[config.mk]
export PLATFORM = ihp-sg13g2
export DESIGN_NAME = stream_pattern_generator_flat
export DESIGN_NICKNAME = d
export VERILOG_FILES = /design/src/rtl/stream_pattern_generator_if.sv /design/src/rtl/stream_pattern_generator.sv /design/src/flat_wrapper.sv
export SDC_FILE = /design/constraint.sdc
export NUM_CORES = 1
export LEC_CHECK = 0
export BUFFER_PORTS_ARGS = -buffer_cell sg13g2_buf_4
export CAP_MARGIN = 20
export CORE_UTILIZATION = 45
export DETAILED_ROUTE_END_ITERATION = 12
export PLACE_DENSITY = 0.76
export SYNTH_ARGS = -nofsm -noshare
export SYNTH_HDL_FRONTEND = slang
export SYNTH_SLANG_ARGS = --single-unit
[constraint.sdc]
create_clock -name clock -period 3.18 [get_ports clock]
set_input_delay 0.318 -clock clock [delete_from_list [all_inputs] [get_ports clock]]
set_output_delay 0.318 -clock clock [all_outputs]
set_load 0.02 [all_outputs]
[src/rtl/stream_pattern_generator_if.sv]
// FIFO write-port bundle between the pattern source (master) and the downstream FIFO (slave).
interface stream_pattern_generator_if #(
   parameter int unsigned DWIDTH = 24
) ();
   logic              fifo_full;
   logic [DWIDTH-1:0] fifo_data;
   logic              fifo_wrreq;

   modport master (input fifo_full, output fifo_data, output fifo_wrreq);
   modport slave  (output fifo_full, input fifo_data, input fifo_wrreq);
endinterface

[src/rtl/stream_pattern_generator.sv]
// Parametrised video test-pattern source writing frames of pixels into a FIFO write port,
// with start-of-frame / end-of-line markers and back-pressure handling.
module stream_pattern_generator #(
   parameter int unsigned CHANNELS = 3,
   parameter int unsigned CWIDTH   = 8,
   parameter int unsigned DWIDTH   = CHANNELS * CWIDTH,
   parameter int unsigned XW       = 11,
   parameter int unsigned BAR_W    = 16,
   parameter int unsigned SQ_LOG2  = 3
) (
   input  logic                       clock,
   input  logic                       reset,
   input  logic                       start,
   input  logic [1:0]                 mode,
   input  logic [XW-1:0]              width,
   input  logic [XW-1:0]              height,
   input  logic [XW-1:0]              num_frame,
   stream_pattern_generator_if.master fifo,
   output logic                       sof,
   output logic                       eol,
   output logic [XW-1:0]              frame_cnt,
   output logic                       busy,
   output logic                       done
);
   localparam int unsigned PW = 2 * XW;
   localparam int unsigned SW = (BAR_W > 1) ? $clog2(BAR_W) : 1;

   typedef enum logic [1:0] {S_IDLE, S_RUN, S_DONE} state_e;

   state_e          state_q, state_d;
   logic [1:0]      mode_q, mode_d;
   logic [XW-1:0]   width_q, width_d, height_q, height_d, nframe_q, nframe_d;
   logic [XW-1:0]   x_q, x_d, y_q, y_d, frame_q, frame_d;
   logic [PW-1:0]   pix_q, pix_d;
   logic [2:0]      bar_q, bar_d;
   logic [SW-1:0]   sub_q, sub_d;
   logic            wr, line_end, col_end, last_frame;
   logic [2:0]      bar_on;
   logic            chk;
   logic [DWIDTH-1:0] pixel;

   assign wr         = (state_q == S_RUN) && !fifo.fifo_full;
   assign line_end   = (x_q == width_q - XW'(1));
   assign col_end    = (y_q == height_q - XW'(1));
   assign last_frame = (frame_q == nframe_q - XW'(1));
   assign bar_on     = 3'd7 - bar_q;
   assign chk        = x_q[SQ_LOG2] ^ y_q[SQ_LOG2];

   always_ff @(posedge clock) begin
      if (reset) begin
         state_q  <= S_IDLE;
         mode_q   <= '0;
         width_q  <= '0;
         height_q <= '0;
         nframe_q <= '0;
         x_q      <= '0;
         y_q      <= '0;
         frame_q  <= '0;
         pix_q    <= '0;
         bar_q    <= '0;
         sub_q    <= '0;
      end else begin
         state_q  <= state_d;
         mode_q   <= mode_d;
         width_q  <= width_d;
         height_q <= height_d;
         nframe_q <= nframe_d;
         x_q      <= x_d;
         y_q      <= y_d;
         frame_q  <= frame_d;
         pix_q    <= pix_d;
         bar_q    <= bar_d;
         sub_q    <= sub_d;
      end
   end

   // Next-state and counter update; counters move only on an accepted write.
   always_comb begin
      state_d  = state_q;
      mode_d   = mode_q;
      width_d  = width_q;
      height_d = height_q;
      nframe_d = nframe_q;
      x_d      = x_q;
      y_d      = y_q;
      frame_d  = frame_q;
      pix_d    = pix_q;
      bar_d    = bar_q;
      sub_d    = sub_q;
      case (state_q)
         S_IDLE: begin
            if (start) begin
               mode_d   = mode;
               width_d  = width;
               height_d = height;
               nframe_d = num_frame;
               x_d      = '0;
               y_d      = '0;
               frame_d  = '0;
               pix_d    = '0;
               bar_d    = '0;
               sub_d    = '0;
               state_d  = (width == '0 || height == '0 || num_frame == '0) ? S_DONE : S_RUN;
            end
         end
         S_RUN: begin
            if (wr) begin
               pix_d = pix_q + PW'(1);
               if (sub_q == SW'(BAR_W - 1)) begin
                  sub_d = '0;
                  bar_d = bar_q + 3'd1;
               end else begin
                  sub_d = sub_q + SW'(1);
               end
               if (line_end) begin
                  x_d   = '0;
                  sub_d = '0;
                  bar_d = '0;
                  if (col_end) begin
                     y_d   = '0;
                     pix_d = '0;
                     if (last_frame) state_d = S_DONE;
                     else            frame_d = frame_q + XW'(1);
                  end else begin
                     y_d = y_q + XW'(1);
                  end
               end else begin
                  x_d = x_q + XW'(1);
               end
            end
         end
         S_DONE:  state_d = S_IDLE;
         default: state_d = S_IDLE;
      endcase
   end

   // Pattern generation from the live counters and latched mode.
   always_comb begin
      pixel = '0;
      case (mode_q)
         2'd0: pixel = DWIDTH'(pix_q);
         2'd1: for (int c = 0; c < int'(CHANNELS); c++) pixel[c*CWIDTH +: CWIDTH] = CWIDTH'(x_q);
         2'd2: for (int c = 0; c < int'(CHANNELS); c++) pixel[c*CWIDTH +: CWIDTH] = {CWIDTH{bar_on[2'(c % 3)]}};
         default: pixel = {DWIDTH{chk}};
      endcase
   end

   // Write strobe and markers react in the same cycle; IDLE/DONE force them low.
   always_comb begin
      fifo.fifo_wrreq = 1'b0;
      fifo.fifo_data  = '0;
      sof             = 1'b0;
      eol             = 1'b0;
      if (state_q == S_RUN) begin
         fifo.fifo_wrreq = !fifo.fifo_full;
         fifo.fifo_data  = pixel;
         sof             = (x_q == '0) && (y_q == '0);
         eol             = line_end;
      end
   end

   assign frame_cnt = frame_q;
   assign busy      = (state_q == S_RUN);
   assign done      = (state_q == S_DONE);
endmodule

[src/flat_wrapper.sv]
// flat-port wrapper written by rule: the top's interface ports become plain ports
module stream_pattern_generator_flat 
#(
   parameter int unsigned CHANNELS = 3,
   parameter int unsigned CWIDTH   = 8,
   parameter int unsigned DWIDTH   = CHANNELS * CWIDTH,
   parameter int unsigned XW       = 11,
   parameter int unsigned BAR_W    = 16,
   parameter int unsigned SQ_LOG2  = 3
)
  (clock, reset, start, mode, width, height, num_frame, sof, eol, frame_cnt, busy, done, fifo_fifo_full, fifo_fifo_data, fifo_fifo_wrreq);
  stream_pattern_generator_if #(.DWIDTH(DWIDTH)) fifo_i ();
  input  logic clock;
  input  logic reset;
  input  logic start;
  input  logic [1:0] mode;
  input  logic [XW-1:0] width;
  input  logic [XW-1:0] height;
  input  logic [XW-1:0] num_frame;
  output logic sof;
  output logic eol;
  output logic [XW-1:0] frame_cnt;
  output logic busy;
  output logic done;
  input wire logic [$bits(fifo_i.fifo_full)-1:0] fifo_fifo_full;
  output wire logic [$bits(fifo_i.fifo_data)-1:0] fifo_fifo_data;
  output wire logic [$bits(fifo_i.fifo_wrreq)-1:0] fifo_fifo_wrreq;
  assign fifo_i.fifo_full = fifo_fifo_full;
  assign fifo_fifo_data = fifo_i.fifo_data;
  assign fifo_fifo_wrreq = fifo_i.fifo_wrreq;
  stream_pattern_generator #(.CHANNELS(CHANNELS), .CWIDTH(CWIDTH), .DWIDTH(DWIDTH), .XW(XW), .BAR_W(BAR_W), .SQ_LOG2(SQ_LOG2)) u_core (.clock(clock), .reset(reset), .start(start), .mode(mode), .width(width), .height(height), .num_frame(num_frame), .fifo(fifo_i), .sof(sof), .eol(eol), .frame_cnt(frame_cnt), .busy(busy), .done(done));
endmodule
[ihp-sg13g2_excerpts/config.mk]
# Some lines of ihp-sg13g2/config.mk
# The design's config.mk overrides what is set with ?=.
export DONT_USE_CELLS += \
sg13g2_lgcp_1 \
sg13g2_sighold \
sg13g2_slgcp_1 \
sg13g2_dfrbp_2
export IO_PLACER_V ?= Metal2
export IO_PLACER_H ?= Metal3
export MIN_ROUTING_LAYER    ?= Metal2
export MAX_ROUTING_LAYER    ?= Metal5
[ihp-sg13g2_excerpts/tech.lef]
# Some lines of ihp-sg13g2/lef/sg13g2_tech.lef
LAYER Metal1
  TYPE ROUTING ;
  DIRECTION HORIZONTAL ;
  PITCH 0.42 ;
  WIDTH 0.16 ;
END Metal1
LAYER Metal2
  TYPE ROUTING ;
  DIRECTION VERTICAL ;
  PITCH 0.48 ;
  WIDTH 0.20 ;
END Metal2
LAYER Metal3
  TYPE ROUTING ;
  DIRECTION HORIZONTAL ;
  PITCH 0.42 ;
  WIDTH 0.20 ;
END Metal3
LAYER Metal4
  TYPE ROUTING ;
  DIRECTION VERTICAL ;
  PITCH 0.48 ;
  WIDTH 0.20 ;
END Metal4
LAYER Metal5
  TYPE ROUTING ;
  DIRECTION HORIZONTAL ;
  PITCH 0.42 ;
  WIDTH 0.20 ;
END Metal5
# Some lines of ihp-sg13g2/lef/sg13g2_stdcell.lef
SITE CoreSite
  CLASS CORE ;
  SIZE 0.48 BY 3.78 ;
END CoreSite
[ihp-sg13g2_excerpts/setRC.tcl]
# Some lines of ihp-sg13g2/setRC.tcl
# Resistance in kohm and capacitance in pF, per um of wire. Final timing uses extracted values instead.
set_layer_rc -layer Metal2 -resistance 2.53519E-03 -capacitance 1.69121E-04
set_layer_rc -layer Metal3 -resistance 1.54329E-03 -capacitance 1.82832E-04
set_layer_rc -layer Metal4 -resistance 6.31424E-04 -capacitance 1.66454E-04
set_layer_rc -layer Metal5 -resistance 6.84051E-04 -capacitance 8.57431E-05
set_wire_rc -signal -resistance 2.07259E-03 -capacitance 1.73072E-04
set_wire_rc -clock -resistance 2.48603E-03 -capacitance 1.44812E-04
[ihp-sg13g2_excerpts/cells.lib]
/* Parts of the Liberty data used for synthesis and timing (excerpt, values as in the source).
   Cells: for some kinds of gate, the type with the most total area after synthesis of run 1. It
   also covers part of the worst setup path after synthesis of run 1. Delay tables are given for
   some arcs of that path, cut to the rows and columns near its slews and loads. Further tables are
   examples, with their first few index points only. Other cells, attributes and tables are omitted.
   */
/* ihp-sg13g2/lib/sg13g2_stdcell_typ_1p20V_25C.lib */
library (sg13g2_stdcell_typ_1p20V_25C) {
  delay_model : table_lookup;
  capacitive_load_unit (1,pf);
  leakage_power_unit : "1pW";
  time_unit : "1ns";
  voltage_unit : "1V";
  nom_temperature : 25;
  nom_voltage : 1.2;
  operating_conditions (sg13g2_stdcell_typ_1p20V_25C) {
    process : 1;
    temperature : 25;
    voltage : 1.2;
  }
  lu_table_template (TIMING_DELAY_7x7ds1) {
    variable_1 : input_net_transition;
    variable_2 : total_output_net_capacitance;
  }
  power_lut_template (passive_POWER_7x1ds1) {
    variable_1 : input_transition_time;
  }
  cell (sg13g2_a21oi_1) {
    area : 9.072;
    cell_leakage_power : 114.477;
    pin (Y) {
      direction : "output";
      function : "!((A1*A2)+B1)";
      max_capacitance : 0.3;
    }
    pin (A1) {
      direction : "input";
      capacitance : 0.00301392;
      rise_capacitance : 0.00298592;
      fall_capacitance : 0.00304192;
    }
    pin (A2) {
      direction : "input";
      capacitance : 0.00304949;
      rise_capacitance : 0.00309582;
      fall_capacitance : 0.00300316;
    }
    pin (B1) {
      direction : "input";
      capacitance : 0.00287829;
      rise_capacitance : 0.0029488;
      fall_capacitance : 0.00280779;
    }
  }
  cell (sg13g2_a21oi_2) {
    area : 14.5152;
    pin (Y) {
      direction : "output";
      function : "!((A1*A2)+B1)";
      max_capacitance : 0.6;
      timing () {
        related_pin : "A1";
        timing_sense : negative_unate;
        timing_type : combinational;
        cell_rise (TIMING_DELAY_7x7ds1) {
          index_1 ("0.0186, 0.0966, 0.174");
          index_2 ("0.001, 0.0468, 0.078");
          values ( \
            "0.0426892, 0.17852, 0.269002", \
            "0.0672979, 0.210893, 0.301835", \
            "0.0802396, 0.238021, 0.330107" \
          );
        }
      }
    }
    pin (A1) {
      direction : "input";
      capacitance : 0.00581304;
      rise_capacitance : 0.00575811;
      fall_capacitance : 0.00586796;
    }
    pin (A2) {
      direction : "input";
      capacitance : 0.00608028;
      rise_capacitance : 0.00617136;
      fall_capacitance : 0.0059892;
    }
    pin (B1) {
      direction : "input";
      capacitance : 0.00564011;
      rise_capacitance : 0.00578165;
      fall_capacitance : 0.00549856;
    }
  }
  cell (sg13g2_and3_1) {
    area : 12.7008;
    pin (X) {
      direction : "output";
      function : "(A*B*C)";
      max_capacitance : 0.3;
      timing () {
        related_pin : "C";
        timing_sense : positive_unate;
        timing_type : combinational;
        cell_rise (TIMING_DELAY_7x7ds1) {
          index_1 ("0.174, 0.3294");
          index_2 ("0.001, 0.0234, 0.039");
          values ( \
            "0.152779, 0.230248, 0.274508", \
            "0.18448, 0.264937, 0.309197" \
          );
        }
      }
    }
    pin (A) {
      direction : "input";
      capacitance : 0.00253572;
      rise_capacitance : 0.0025286;
      fall_capacitance : 0.00254283;
    }
    pin (B) {
      direction : "input";
      capacitance : 0.00251441;
      rise_capacitance : 0.00255653;
      fall_capacitance : 0.00247229;
    }
    pin (C) {
      direction : "input";
      capacitance : 0.00252248;
      rise_capacitance : 0.00257661;
      fall_capacitance : 0.00246835;
    }
  }
  cell (sg13g2_buf_1) {
    area : 7.2576;
    cell_leakage_power : 110.317;
    pin (X) {
      direction : "output";
      function : "A";
      max_capacitance : 0.3;
    }
    pin (A) {
      direction : "input";
      capacitance : 0.00226339;
      rise_capacitance : 0.00229273;
      fall_capacitance : 0.00223405;
    }
  }
  cell (sg13g2_dfrbpq_1) {
    area : 48.9888;
    cell_leakage_power : 510.516;
    pin (Q) {
      direction : "output";
      function : "IQ";
      max_capacitance : 0.3;
    }
    pin (CLK) {
      direction : "input";
      capacitance : 0.00276968;
      rise_capacitance : 0.00296935;
      fall_capacitance : 0.00253673;
      internal_power () {
        rise_power (passive_POWER_7x1ds1) {
          index_1 ("0.0186, 0.0966");
          values ( \
            "0.0110468, 0.0106605" \
          );
        }
      }
    }
    pin (D) {
      direction : "input";
      capacitance : 0.00141962;
      rise_capacitance : 0.00140953;
      fall_capacitance : 0.00142972;
    }
    pin (RESET_B) {
      direction : "input";
      capacitance : 0.00508666;
      rise_capacitance : 0.00509659;
      fall_capacitance : 0.00507838;
    }
    ff (IQ,IQN) {
      clear : "RESET_B'";
      clocked_on : "CLK";
      next_state : "D";
    }
  }
  cell (sg13g2_nand2_1) {
    area : 7.2576;
    cell_leakage_power : 81.2456;
    pin (Y) {
      direction : "output";
      function : "!(A*B)";
      max_capacitance : 0.3;
    }
    pin (A) {
      direction : "input";
      capacitance : 0.00288593;
      rise_capacitance : 0.00292764;
      fall_capacitance : 0.00284422;
    }
    pin (B) {
      direction : "input";
      capacitance : 0.00297812;
      rise_capacitance : 0.00309603;
      fall_capacitance : 0.0028602;
    }
  }
  cell (sg13g2_nand2b_1) {
    area : 9.072;
    pin (Y) {
      direction : "output";
      function : "!(!A_N*B)";
      max_capacitance : 0.3;
      timing () {
        related_pin : "A_N";
        timing_sense : positive_unate;
        timing_type : combinational;
        cell_fall (TIMING_DELAY_7x7ds1) {
          index_1 ("0.0186, 0.0966");
          index_2 ("0.001, 0.0234");
          values ( \
            "0.0626503, 0.158686", \
            "0.0948581, 0.191487" \
          );
        }
      }
    }
    pin (A_N) {
      direction : "input";
      capacitance : 0.00224218;
      rise_capacitance : 0.0022721;
      fall_capacitance : 0.00221226;
    }
    pin (B) {
      direction : "input";
      capacitance : 0.00302537;
      rise_capacitance : 0.00314371;
      fall_capacitance : 0.00290704;
    }
  }
  cell (sg13g2_nor4_1) {
    area : 10.8864;
    pin (Y) {
      direction : "output";
      function : "!(A+B+C+D)";
      max_capacitance : 0.3;
      timing () {
        related_pin : "A";
        timing_sense : negative_unate;
        timing_type : combinational;
        cell_rise (TIMING_DELAY_7x7ds1) {
          index_1 ("0.0186, 0.0966");
          index_2 ("0.001, 0.0234, 0.039");
          values ( \
            "0.11587, 0.382602, 0.56597", \
            "0.141161, 0.408673, 0.592505" \
          );
        }
      }
    }
    pin (A) {
      direction : "input";
      capacitance : 0.00298675;
      rise_capacitance : 0.0029524;
      fall_capacitance : 0.00302109;
    }
    pin (B) {
      direction : "input";
      capacitance : 0.003003;
      rise_capacitance : 0.00299387;
      fall_capacitance : 0.00301212;
    }
    pin (C) {
      direction : "input";
      capacitance : 0.00297233;
      rise_capacitance : 0.00298617;
      fall_capacitance : 0.00295848;
    }
    pin (D) {
      direction : "input";
      capacitance : 0.00283259;
      rise_capacitance : 0.00292446;
      fall_capacitance : 0.00274073;
    }
  }
  cell (sg13g2_xor2_1) {
    area : 14.5152;
    cell_leakage_power : 184.817;
    pin (X) {
      direction : "output";
      function : "(A^B)";
      max_capacitance : 0.3;
    }
    pin (A) {
      direction : "input";
      capacitance : 0.00574527;
      rise_capacitance : 0.00581365;
      fall_capacitance : 0.00567688;
    }
    pin (B) {
      direction : "input";
      capacitance : 0.00513561;
      rise_capacitance : 0.00521677;
      fall_capacitance : 0.00505445;
    }
  }
}
# == After elaboration in Yosys (flattened, before gate mapping) ==
# Index checks and enable logic that the tools add are counted.
# word_totals
regBits,99
in_bits,39
out_inout_bits,40
word_cells,96
# op_classes
n_addsub,10
n_eq_ne,15
mux,40
bitwise_logic,1
reduce_logical,19
# ops
operator,n
$mux 11,10
$mux 22,4
$pmux 24 s3,1
$pmux 11 s2,3
$logic_not 11->1,5
$pmux 22 s2,1
$add 11x1->11 const B,3
$eq 11x11->1,3
$sub 11x1->11 const B,3
$mux 24,1
$add 22x1->22 const B,1
$mux 4,4
$mux 2,6
$mux 3,4
$ne 2x1->1 const B,4
$pmux 4 s2,1
$reduce_and 4->1,2
$pmux 3 s2,1
$reduce_and 6->1,1
$reduce_and 5->1,1
$add 4x1->4 const B,1
$eq 2x1->1 const B,2
$eq 2x2->1 const B,2
$eq 4x4->1 const B,1
other kinds (14),20

# == Longest topological paths before layout ==
# Gate-level depths: netlist of run 1.
# logic_depth
depth_word,7
depth_mapped,12
depth_no_buf,8

# == Worst setup path before layout of run 1 ==
# Ideal clock, no wire load.
# synth_path
kind,input-to-reg
start,input port fifo_fifo_full
end,register u_core.pix_q[21]
setup_time_ns,0.120
arrival_ns,1.578
required_ns,3.060
setup_slack_ns,1.482
stages,10
path_buffers,2
path_cell_list,nand2b_1 -> a21oi_2 -> nand4_1 -> buf_1 -> nor4_1 -> and3_1 -> buf_2 -> nand4_1 -> xor2_1 -> nor2_2
# synth_between
elab_chain_len,4
# synth_rtl
element,line,source
from (decl),flat_wrapper.sv:25,input wire logic [$bits(fifo_i.fifo_full)-1:0] fifo_fifo_full;
$logic_not 1->1,stream_pattern_generator.sv:42,assign wr = (state_q == S_RUN) && !fifo.fifo_full;
$logic_and 1x1->1,stream_pattern_generator.sv:42,
$ne 2x1->1 (no line),--,
$reduce_and 3->1 (no line),--,
to (signal assigned),stream_pattern_generator.sv:71,pix_q <= pix_d;
to (decl),stream_pattern_generator.sv:34,"logic [PW-1:0] pix_q, pix_d;"
# No other way between the ends.
# A chain may end at the register's enable or synchronous reset.

# == Final worst setup path of run 1 ==
# layout_path
start,register u_core.height_q[0]
end,register u_core.pix_q[19]
# layout_between
elab_chain_len,6
# layout_rtl
element,line,source
from (decl),stream_pattern_generator.sv:32,"logic [XW-1:0] width_q, width_d, height_q, height_d, nframe_q, nframe_d;"
from (signal assigned),stream_pattern_generator.sv:66,height_q <= height_d;
$sub 11x1->11,stream_pattern_generator.sv:44,assign col_end = (y_q == height_q - XW'(1));
$eq 11x11->1,stream_pattern_generator.sv:44,
$mux 22,stream_pattern_generator.sv:119,if (col_end) begin
$mux 22,stream_pattern_generator.sv:115,if (line_end) begin
$mux 22,stream_pattern_generator.sv:107,if (wr) begin
$pmux 22 s2,stream_pattern_generator.sv:90,case (state_q)
# No other way between the ends. The select of a mux whose other input is x is not followed.

# == The excerpt's cells in the synthesized netlist of run 1 ==
# synth_cells_by_type
lib_cell,n,area_um2
dfrbpq_1,98,4800.9
nand2_1,117,849.1
a21oi_1,88,798.3
xor2_1,34,493.5
buf_1,50,362.9
nand2b_1,30,272.2
nor4_1,24,261.3
and3_1,5,63.5
a21oi_2,3,43.5
types not in the excerpt (25),328,3592.4
all cells,777,11537.7

# == Cell delays on the worst setup path before layout of run 1 ==
# Ideal clock, no wire load.
# synth_path_start
kind,input-to-reg
input_arrival_ns,0.3180
# synth_path_arcs
lib_cell,arc,edge_in_out,input_slew_ns,load_cap_pF,arc_delay_ns,out_arrival_ns
nand2b_1,A_N to Y,fall to fall,0.0000,0.0086,0.0875,0.4055
a21oi_2,A1 to Y,fall to rise,0.0683,0.0258,0.1346,0.5401
nand4_1,C to Y,rise to fall,0.1370,0.0022,0.1245,0.6646
buf_1,A to X,fall to fall,0.0728,0.0170,0.1158,0.7803
nor4_1,A to Y,fall to rise,0.0621,0.0108,0.2466,1.0270
and3_1,C to X,rise to rise,0.2431,0.0027,0.1727,1.1997
buf_2,A to X,rise to rise,0.0344,0.0144,0.0843,1.2840
nand4_1,D to Y,rise to fall,0.0416,0.0050,0.1230,1.4070
xor2_1,B to X,fall to fall,0.1008,0.0055,0.1258,1.5327
nor2_2,B to Y,fall to rise,0.0657,0.0014,0.0448,1.5775
# synth_capture
arrival_ns,1.5775
required_ns,3.0599
setup_slack_ns,1.4824

==> results of run 1 <==
==> kinds of logic after synthesis <==
logic type,after synthesis
xor gates and xnor gates,61
muxes,12
other,1
AOI/OAI and AO/OA,154
and+or+nand+nor,370
DFF,98
buffers and inverters,81
==> cell type report <==
type | instances | area [µm²] | area share [%]
Clock inverter | 14 | 76.20 | 0.5495
Clock buffer | 17 | 749.3 | 5.404
Sequential cell | 98 | 4801 | 34.62
Inverter | 16 | 87.09 | 0.6280
Timing Repair Buffer | 120 | 1437 | 10.36
Tie cell | 98 | 711.2 | 5.129
Multi-Input combinational cell | 597 | 6006 | 43.31
==> routing by layer <==
metal   GRT usage [%]  vias up  part of all wire [%]
Metal1              -     2985                     -
Metal4              0        2                   2.5
Metal2          19.45     2420                    55
Metal5              0        -                  0.11
Metal3          11.83      112                    43
==> power by group through the flow <==
stage	Sequential (µW)	Combinational (µW)	Clock (µW)
3_3_place_gp	1760	334	0
2_1_floorplan	1750	271	0
3_5_place_dp	1770	339	0
5_1_grt	1750	381	1210
4_1_cts	1750	342	1170
6_report	1750	342	1150
==> cells in the mapped netlist, types with 2 or more instances <==
cell type / instances
mux2_1: 12
buf_16: 2
nor3_1: 19
buf_1: 50
a21o_1: 20
nand3_1: 27
dfrbpq_1: 98
xor2_1: 34
or4_1: 9
nand2_1: 117
a21oi_1: 88
nor2_1: 42
nand3b_1: 7
buf_4: 4
and4_1: 5
a22oi_1: 3
inv_1: 16
nor2_2: 21
xnor2_1: 27
nor4_2: 3
a21oi_2: 3
nand2b_1: 30
buf_8: 3
a221oi_1: 4
buf_2: 6
nor4_1: 24
and3_1: 5
nor2b_1: 17
and2_1: 13
o21ai_1: 36
nand4_1: 16
or3_1: 14
==> worst paths after layout <==
check | end | slack (ns) | cells after the start
worst max-delay path | u_core.pix_q[19]$_SDFFE_PP0P_ | 0.76 | 9
worst max register to register | u_core.pix_q[19]$_SDFFE_PP0P_ | 0.76 | 9
worst min-delay path | u_core.height_q[6]$_SDFFE_PP0P_ | 0.17 | 2
worst min register to register | u_core.height_q[4]$_SDFFE_PP0P_ | 0.30 | 2
==> flip-flops by register name, indices dropped and copies added, names as in the netlist <==
name              flops
u_core.x_q           11
u_core.pix_q         22
u_core.nframe_q      11
u_core.frame_cnt     11
u_core.y_q           11
u_core.sub_q          4
u_core.width_q       11
u_core.bar_q          2
u_core.height_q      11
u_core.state_q        2
u_core.mode_q         2
==> worst max-delay path: stages, from the launching register on <==
cell and delay (ns):
dfrbpq_1 0.23, nor4_2 0.33, nand3b_1 0.20, mux2_1 0.17
a21o_1 0.10, and4_1 0.25, nor2_2 0.12, o21ai_1 0.47
buf_1 0.33, nor2_2 0.08
==> metrics by stage <==
stage               cell area [µm²]  hold slack, ns  util (%)  total power, µW  std cells
finish                        13870          0.1723     55.98             3243        960
global route                  13870          0.1437     55.98             3350        960
CTS                           13870          0.1662     55.98             3260        960
detailed placement            13040          0.2958     52.65             2104        929
global placement              13040          0.2932     52.65             2098        929
floorplan                     12240          0.2812         -             2020        874
==> flow_metrics.py, run 1 <==
metrics = {
    "clock_network": {
        "insertion_delay_ns": 0.30,
        "cts_setup_buffers": 0,
        "cts_tree": "done",
        "hold_buffers": 0,
        "htree_levels": 4,
        "cts_buffers": 17,
        "ctsResizeCount": 0,
        "cts_root_buf": "buf_8",
        "clk_path_buf_depth": 2,
        "clk_pin_slew_ns": 0.03,
        "cts_num_sinks": 98,
    },
    "synthesis": {
        "synth_xor_area_share_pct": 7.674,
        "synth_comb_area_leader": "simple AND/OR/NAND/NOR gates",
        "ys_warn_count": 1,
        "synth_seq_cells": 98,
        "syn_area_um2": 11540,
        "synth-simple-area-share_pct": 29.38,
        "yosysTopAreaCell": "dfrbpq_1",
        "synth_cell_types": 34,
        "synthTopCellsByArea": "dfrbpq_1 (42%), nand2_1 (7.4%), a21oi_1 (6.9%)",
        "yosysSeqAreaShare_pct": 41.61,
        "synth_ff_type": "dfrbpq_1",
        "netlist_instances": 777,
        "synth_compound_area_share_pct": 13.11,
        "synth.area.mux_share_pct": 1.887,
        "syn_area_per_cell_um2": 14.85,
        "synth_top_area_share_pct": 41.61,
    },
    "power_and_ir_drop": {
        "p_int_uw": 2633,
        "p_per_area_nw_per_um2": 233.9,
        "seq_power_share_pct": 54.0,
        "p_leak_uw": 0.7419,
        "p_sw_share_pct": 18.79,
        "switchingPower_uw": 609.5,
        "p_comb_share_pct": 10.6,
        "vdd_drop_max_mv": 9.328,
        "clkPwrFrac_pct": 35.5,
    },
    "floorplanning": {
        "core_um2": 24770,
        "io_pins": 79,
        "die_h_um": 195.1,
        "die_area_um2": 38070,
        "tap_cells": 0,
        "die_w_um": 195.1,
        "start_util_pct": 46.58,
        "num_rows": 41,
    },
    "route": {
        "vias": 5519,
        "wl_metal3_mm": 9.186,
        "drc_errors": 0,
        "metal4WireLength_um": 535,
        "ant_nets": 0,
        "drt-total-wl_mm": 21.46,
        "wl_per_cell_um": 22.36,
        "first_pass_iters": 5,
        "wl_metal2_mm": 11.72,
        "viasPerCell": 5.749,
        "dr.first_iter.drc_count": 292,
    },
    "timing": {
        "post-route-period-util_pct": 75.97,
        "grt_setup_unrepaired": "no",
        "fin_crit_ns": 2.416,
        "maxSlewHeadroom_pct": 77.64,
        "drv_slew": 0,
        "hold_viol": 0,
        "worstMarginPinSlew_ns": 0.5606,
        "setup-tns-final_ns": 0,
        "fmax_mhz": 413.9,
        "clock_skew_ns": 0.01025,
        "drv_fanout": 1,
        "finalSetupViolCount": 0,
        "finalWorstSetupSlack_ns": 0.7641,
    },
    "layout": {
        "areaGrowthSynthToFinish_pct": 20.19,
        "nNetsFinal": 987,
        "fillers": 1433,
        "diodes": 0,
        "final_common_cell": "nand2_1",
        "drive_gt1_share_pct": 12.81,
        "final_cell_mix": "nand2_1 (117), dfrbpq_1 (98), tiehi (98)",
    },
    "worst_setup_path": {
        "critPathCaptureType": "register",
        "critPathArrivalTime_ns": 2.59,
        "path_max_fanout": 8,
        "worstPathRequired_ns": 3.36,
        "startpoint_type": "register",
        "startpoint": "u_core.height_q[0]$_SDFFE_PP0P_",
        "timing.rr.start": "u_core.height_q[0]$_SDFFE_PP0P_",
        "crit_type": "register to register",
    },
    "global_route": {
        "grt_max_degree": 17,
        "grt_first_pass_wirelength_mm": 34.19,
        "grt_pass1_vias": 5504,
        "globalRoute.totalOverflow": 0,
        "grt_antenna_before_repair": 0,
        "grt_use_total_pct": 7.611,
    },
    "place": {
        "portBuffers": 78,
        "globalplace.congestion": 0.5128,
        "hpwl_mm": 16.87,
        "pre_cts_slack_ns": 0.7892,
    },
    "flow_run": {
        "drv_cap": 0,
    },
    "worst_hold_path": {
        "hp-start": "reset",
        "hold_path.class": "primary input to register",
    },
    "status": {
        "status": "finished with violations",
        "violations": "fanout limit",
    },
}
Power figures use the tool's default switching activity.
==> run 2: changes to the inputs <==
--- a/config.mk
+++ b/config.mk
@@ -9,7 +9,7 @@
 export CAP_MARGIN = 20
 export CORE_UTILIZATION = 45
 export DETAILED_ROUTE_END_ITERATION = 12
-export PLACE_DENSITY = 0.76
+export PLACE_DENSITY = 0.78
 export SYNTH_ARGS = -nofsm -noshare
 export SYNTH_HDL_FRONTEND = slang
 export SYNTH_SLANG_ARGS = --single-unit
==> constraint.sdc (replaced) <==
create_clock -name clock -period 2.2 [get_ports clock]
set_input_delay 0.22 -clock clock [delete_from_list [all_inputs] [get_ports clock]]
set_output_delay 0.22 -clock clock [all_outputs]
set_load 0.02 [all_outputs]
==> flow_metrics.py, run 2 (same netlist as run 1, synthesis figures left out) <==
metrics = {
    "status": {
        "status": "finished with violations",
        "violations": "fanout limit",
    },
    "layout": {
        "nNetsFinal": 999,
        "diodes": 0,
        "largest_register_ffs": 22,
        "fin_area_um2": 13970,
        "drive_gt1_share_pct": 13.07,
        "top_register": "u_core.pix_q",
        "areaGrowthSynthToFinish_pct": 21.06,
        "utilization_pct": 56.38,
        "final_common_cell": "nand2_1",
        "final_cell_mix": "nand2_1 (117), dfrbpq_1 (98), tiehi (98)",
    },
    "timing": {
        "post-route-period-util_pct": 90.57,
        "clock_skew_ns": 0.002985,
        "fmax_mhz": 501.9,
        "finalWorstSetupSlack_ns": 0.2074,
        "hold_viol": 0,
        "drv_fanout": 1,
        "fin_crit_ns": 1.993,
        "finalSetupViolCount": 0,
        "drv_slew": 0,
        "worstMarginPinSlew_ns": 0.3129,
        "setup-tns-final_ns": 0,
        "maxSlewHeadroom_pct": 87.52,
        "grt_setup_unrepaired": "no",
    },
    "power_and_ir_drop": {
        "vdd_drop_max_mv": 11.82,
        "p_per_area_nw_per_um2": 335.5,
        "p_leak_uw": 0.7393,
    },
    "worst_setup_path": {
        "worstPathRequired_ns": 2.38,
        "critPathCaptureType": "register",
        "max_stage_delay_ns": 0.31,
        "crit_type": "register to register",
        "path_cells": "nor4_2 > nand3b_1 > mux2_1 > a21o_1 > and4_1 > nor2_2 > o21ai_1 > buf_2 > buf_2 > nor2_2",
        "critPathArrivalTime_ns": 2.17,
        "cp_top_family": "simple AND/OR/NAND/NOR gates",
        "critPathBufInv": 2,
        "path_max_fanout": 8,
        "slowest_stage": "nor4_2",
        "startpoint_type": "register",
    },
    "place": {
        "globalplace.congestion": 0.4951,
        "hpwl_mm": 17.48,
        "pre_cts_slack_ns": 0.2530,
        "portBuffers": 78,
        "dpl_cell_area_um2": 13140,
    },
    "route": {
        "dr.first_iter.drc_count": 279,
        "ant_nets": 0,
        "first_pass_iters": 4,
        "drc_errors": 0,
        "metal4WireLength_um": 433,
        "viasPerCell": 5.699,
        "wl_per_cell_um": 22.33,
        "wl_metal2_mm": 11.99,
        "wl_metal3_mm": 9.285,
        "drt-total-wl_mm": 21.71,
        "vias": 5539,
    },
    "floorplanning": {
        "tap_cells": 0,
        "die_w_um": 195.1,
        "io_pins": 79,
        "core_um2": 24770,
        "num_rows": 41,
        "die_area_um2": 38070,
        "start_util_pct": 46.58,
        "die_h_um": 195.1,
    },
    "clock_network": {
        "clk_pin_slew_ns": 0.03,
        "cts_buffers": 17,
        "cts_setup_buffers": 0,
        "cts_num_sinks": 98,
        "cts_root_buf": "buf_8",
        "ctsResizeCount": 0,
        "htree_levels": 4,
        "hold_buffers": 0,
        "clk_path_buf_depth": 2,
        "cts_tree": "done",
        "insertion_delay_ns": 0.30,
    },
    "global_route": {
        "grt_first_pass_wirelength_mm": 34.86,
        "globalRoute.totalOverflow": 0,
        "grt_use_total_pct": 7.702,
        "grt_antenna_before_repair": 0,
        "grt_pass1_vias": 5611,
        "grt_max_degree": 17,
    },
    "worst_hold_path": {
        "hold_path.class": "primary input to register",
    },
    "flow_run": {
        "drv_cap": 0,
    },
}
-- run 2: stage by stage --
stage               total power (µW)  hold slack, ns  std cells
finish                          4685         0.07643        972
global route                    4844         0.05406        972
CTS                             4713         0.06056        972
detailed placement              3052          0.2997        941
global placement                3042          0.2977        941
floorplan                       2920          0.2812        874
-- run 2: final timing paths --
| check | endpoint | slack (ns) | cells after the start | start |
|---|---|---|---|---|
| worst max register to register | u_core.pix_q[11]$_SDFFE_PP0P_ | 0.21 | 10 | u_core.height_q[1]$_SDFFE_PP0P_ |
| worst max-delay path | u_core.pix_q[11]$_SDFFE_PP0P_ | 0.21 | 10 | u_core.height_q[1]$_SDFFE_PP0P_ |
| worst min-delay path | u_core.nframe_q[8]$_SDFFE_PP0P_ | 0.08 | 2 | reset |
| worst min register to register | u_core.width_q[10]$_SDFFE_PP0P_ | 0.31 | 2 | u_core.width_q[10]$_SDFFE_PP0P_ |
-- run 2: power by group --
group          internal [µW]  switching, µW
clock network           1110            541
registers               2490           45.1
logic                    220            286
-- run 2: per-layer routing --
layer	part of all wire, %	global-route usage (%)
Metal2	55	19.44
Metal3	43	12.16
Metal4	2.0	0
Metal5	0	0
-- run 2: layout make-up --
| cell class | instances | area, µm² |
|---|---|---|
| clock buffer | 17 | 749.3 |
| fill | 1413 | 10800 |
| tie | 98 | 711.2 |
| timing repair buffer | 132 | 1537 |
| multi-input combinational | 597 | 6006 |
| inverter | 16 | 87.09 |
| sequential | 98 | 4801 |
| clock inverter | 14 | 76.20 |
-- run 2: worst register-to-register path: cells and delay by family (launching register included) --
| kind | cells | stage delay [ns] |
|---|---|---|
| and+or+nand+nor | 5 | 0.92 |
| buffers and inverters | 2 | 0.34 |
| DFF | 1 | 0.22 |
| AOI/OAI and AO/OA | 2 | 0.21 |
| muxes | 1 | 0.17 |
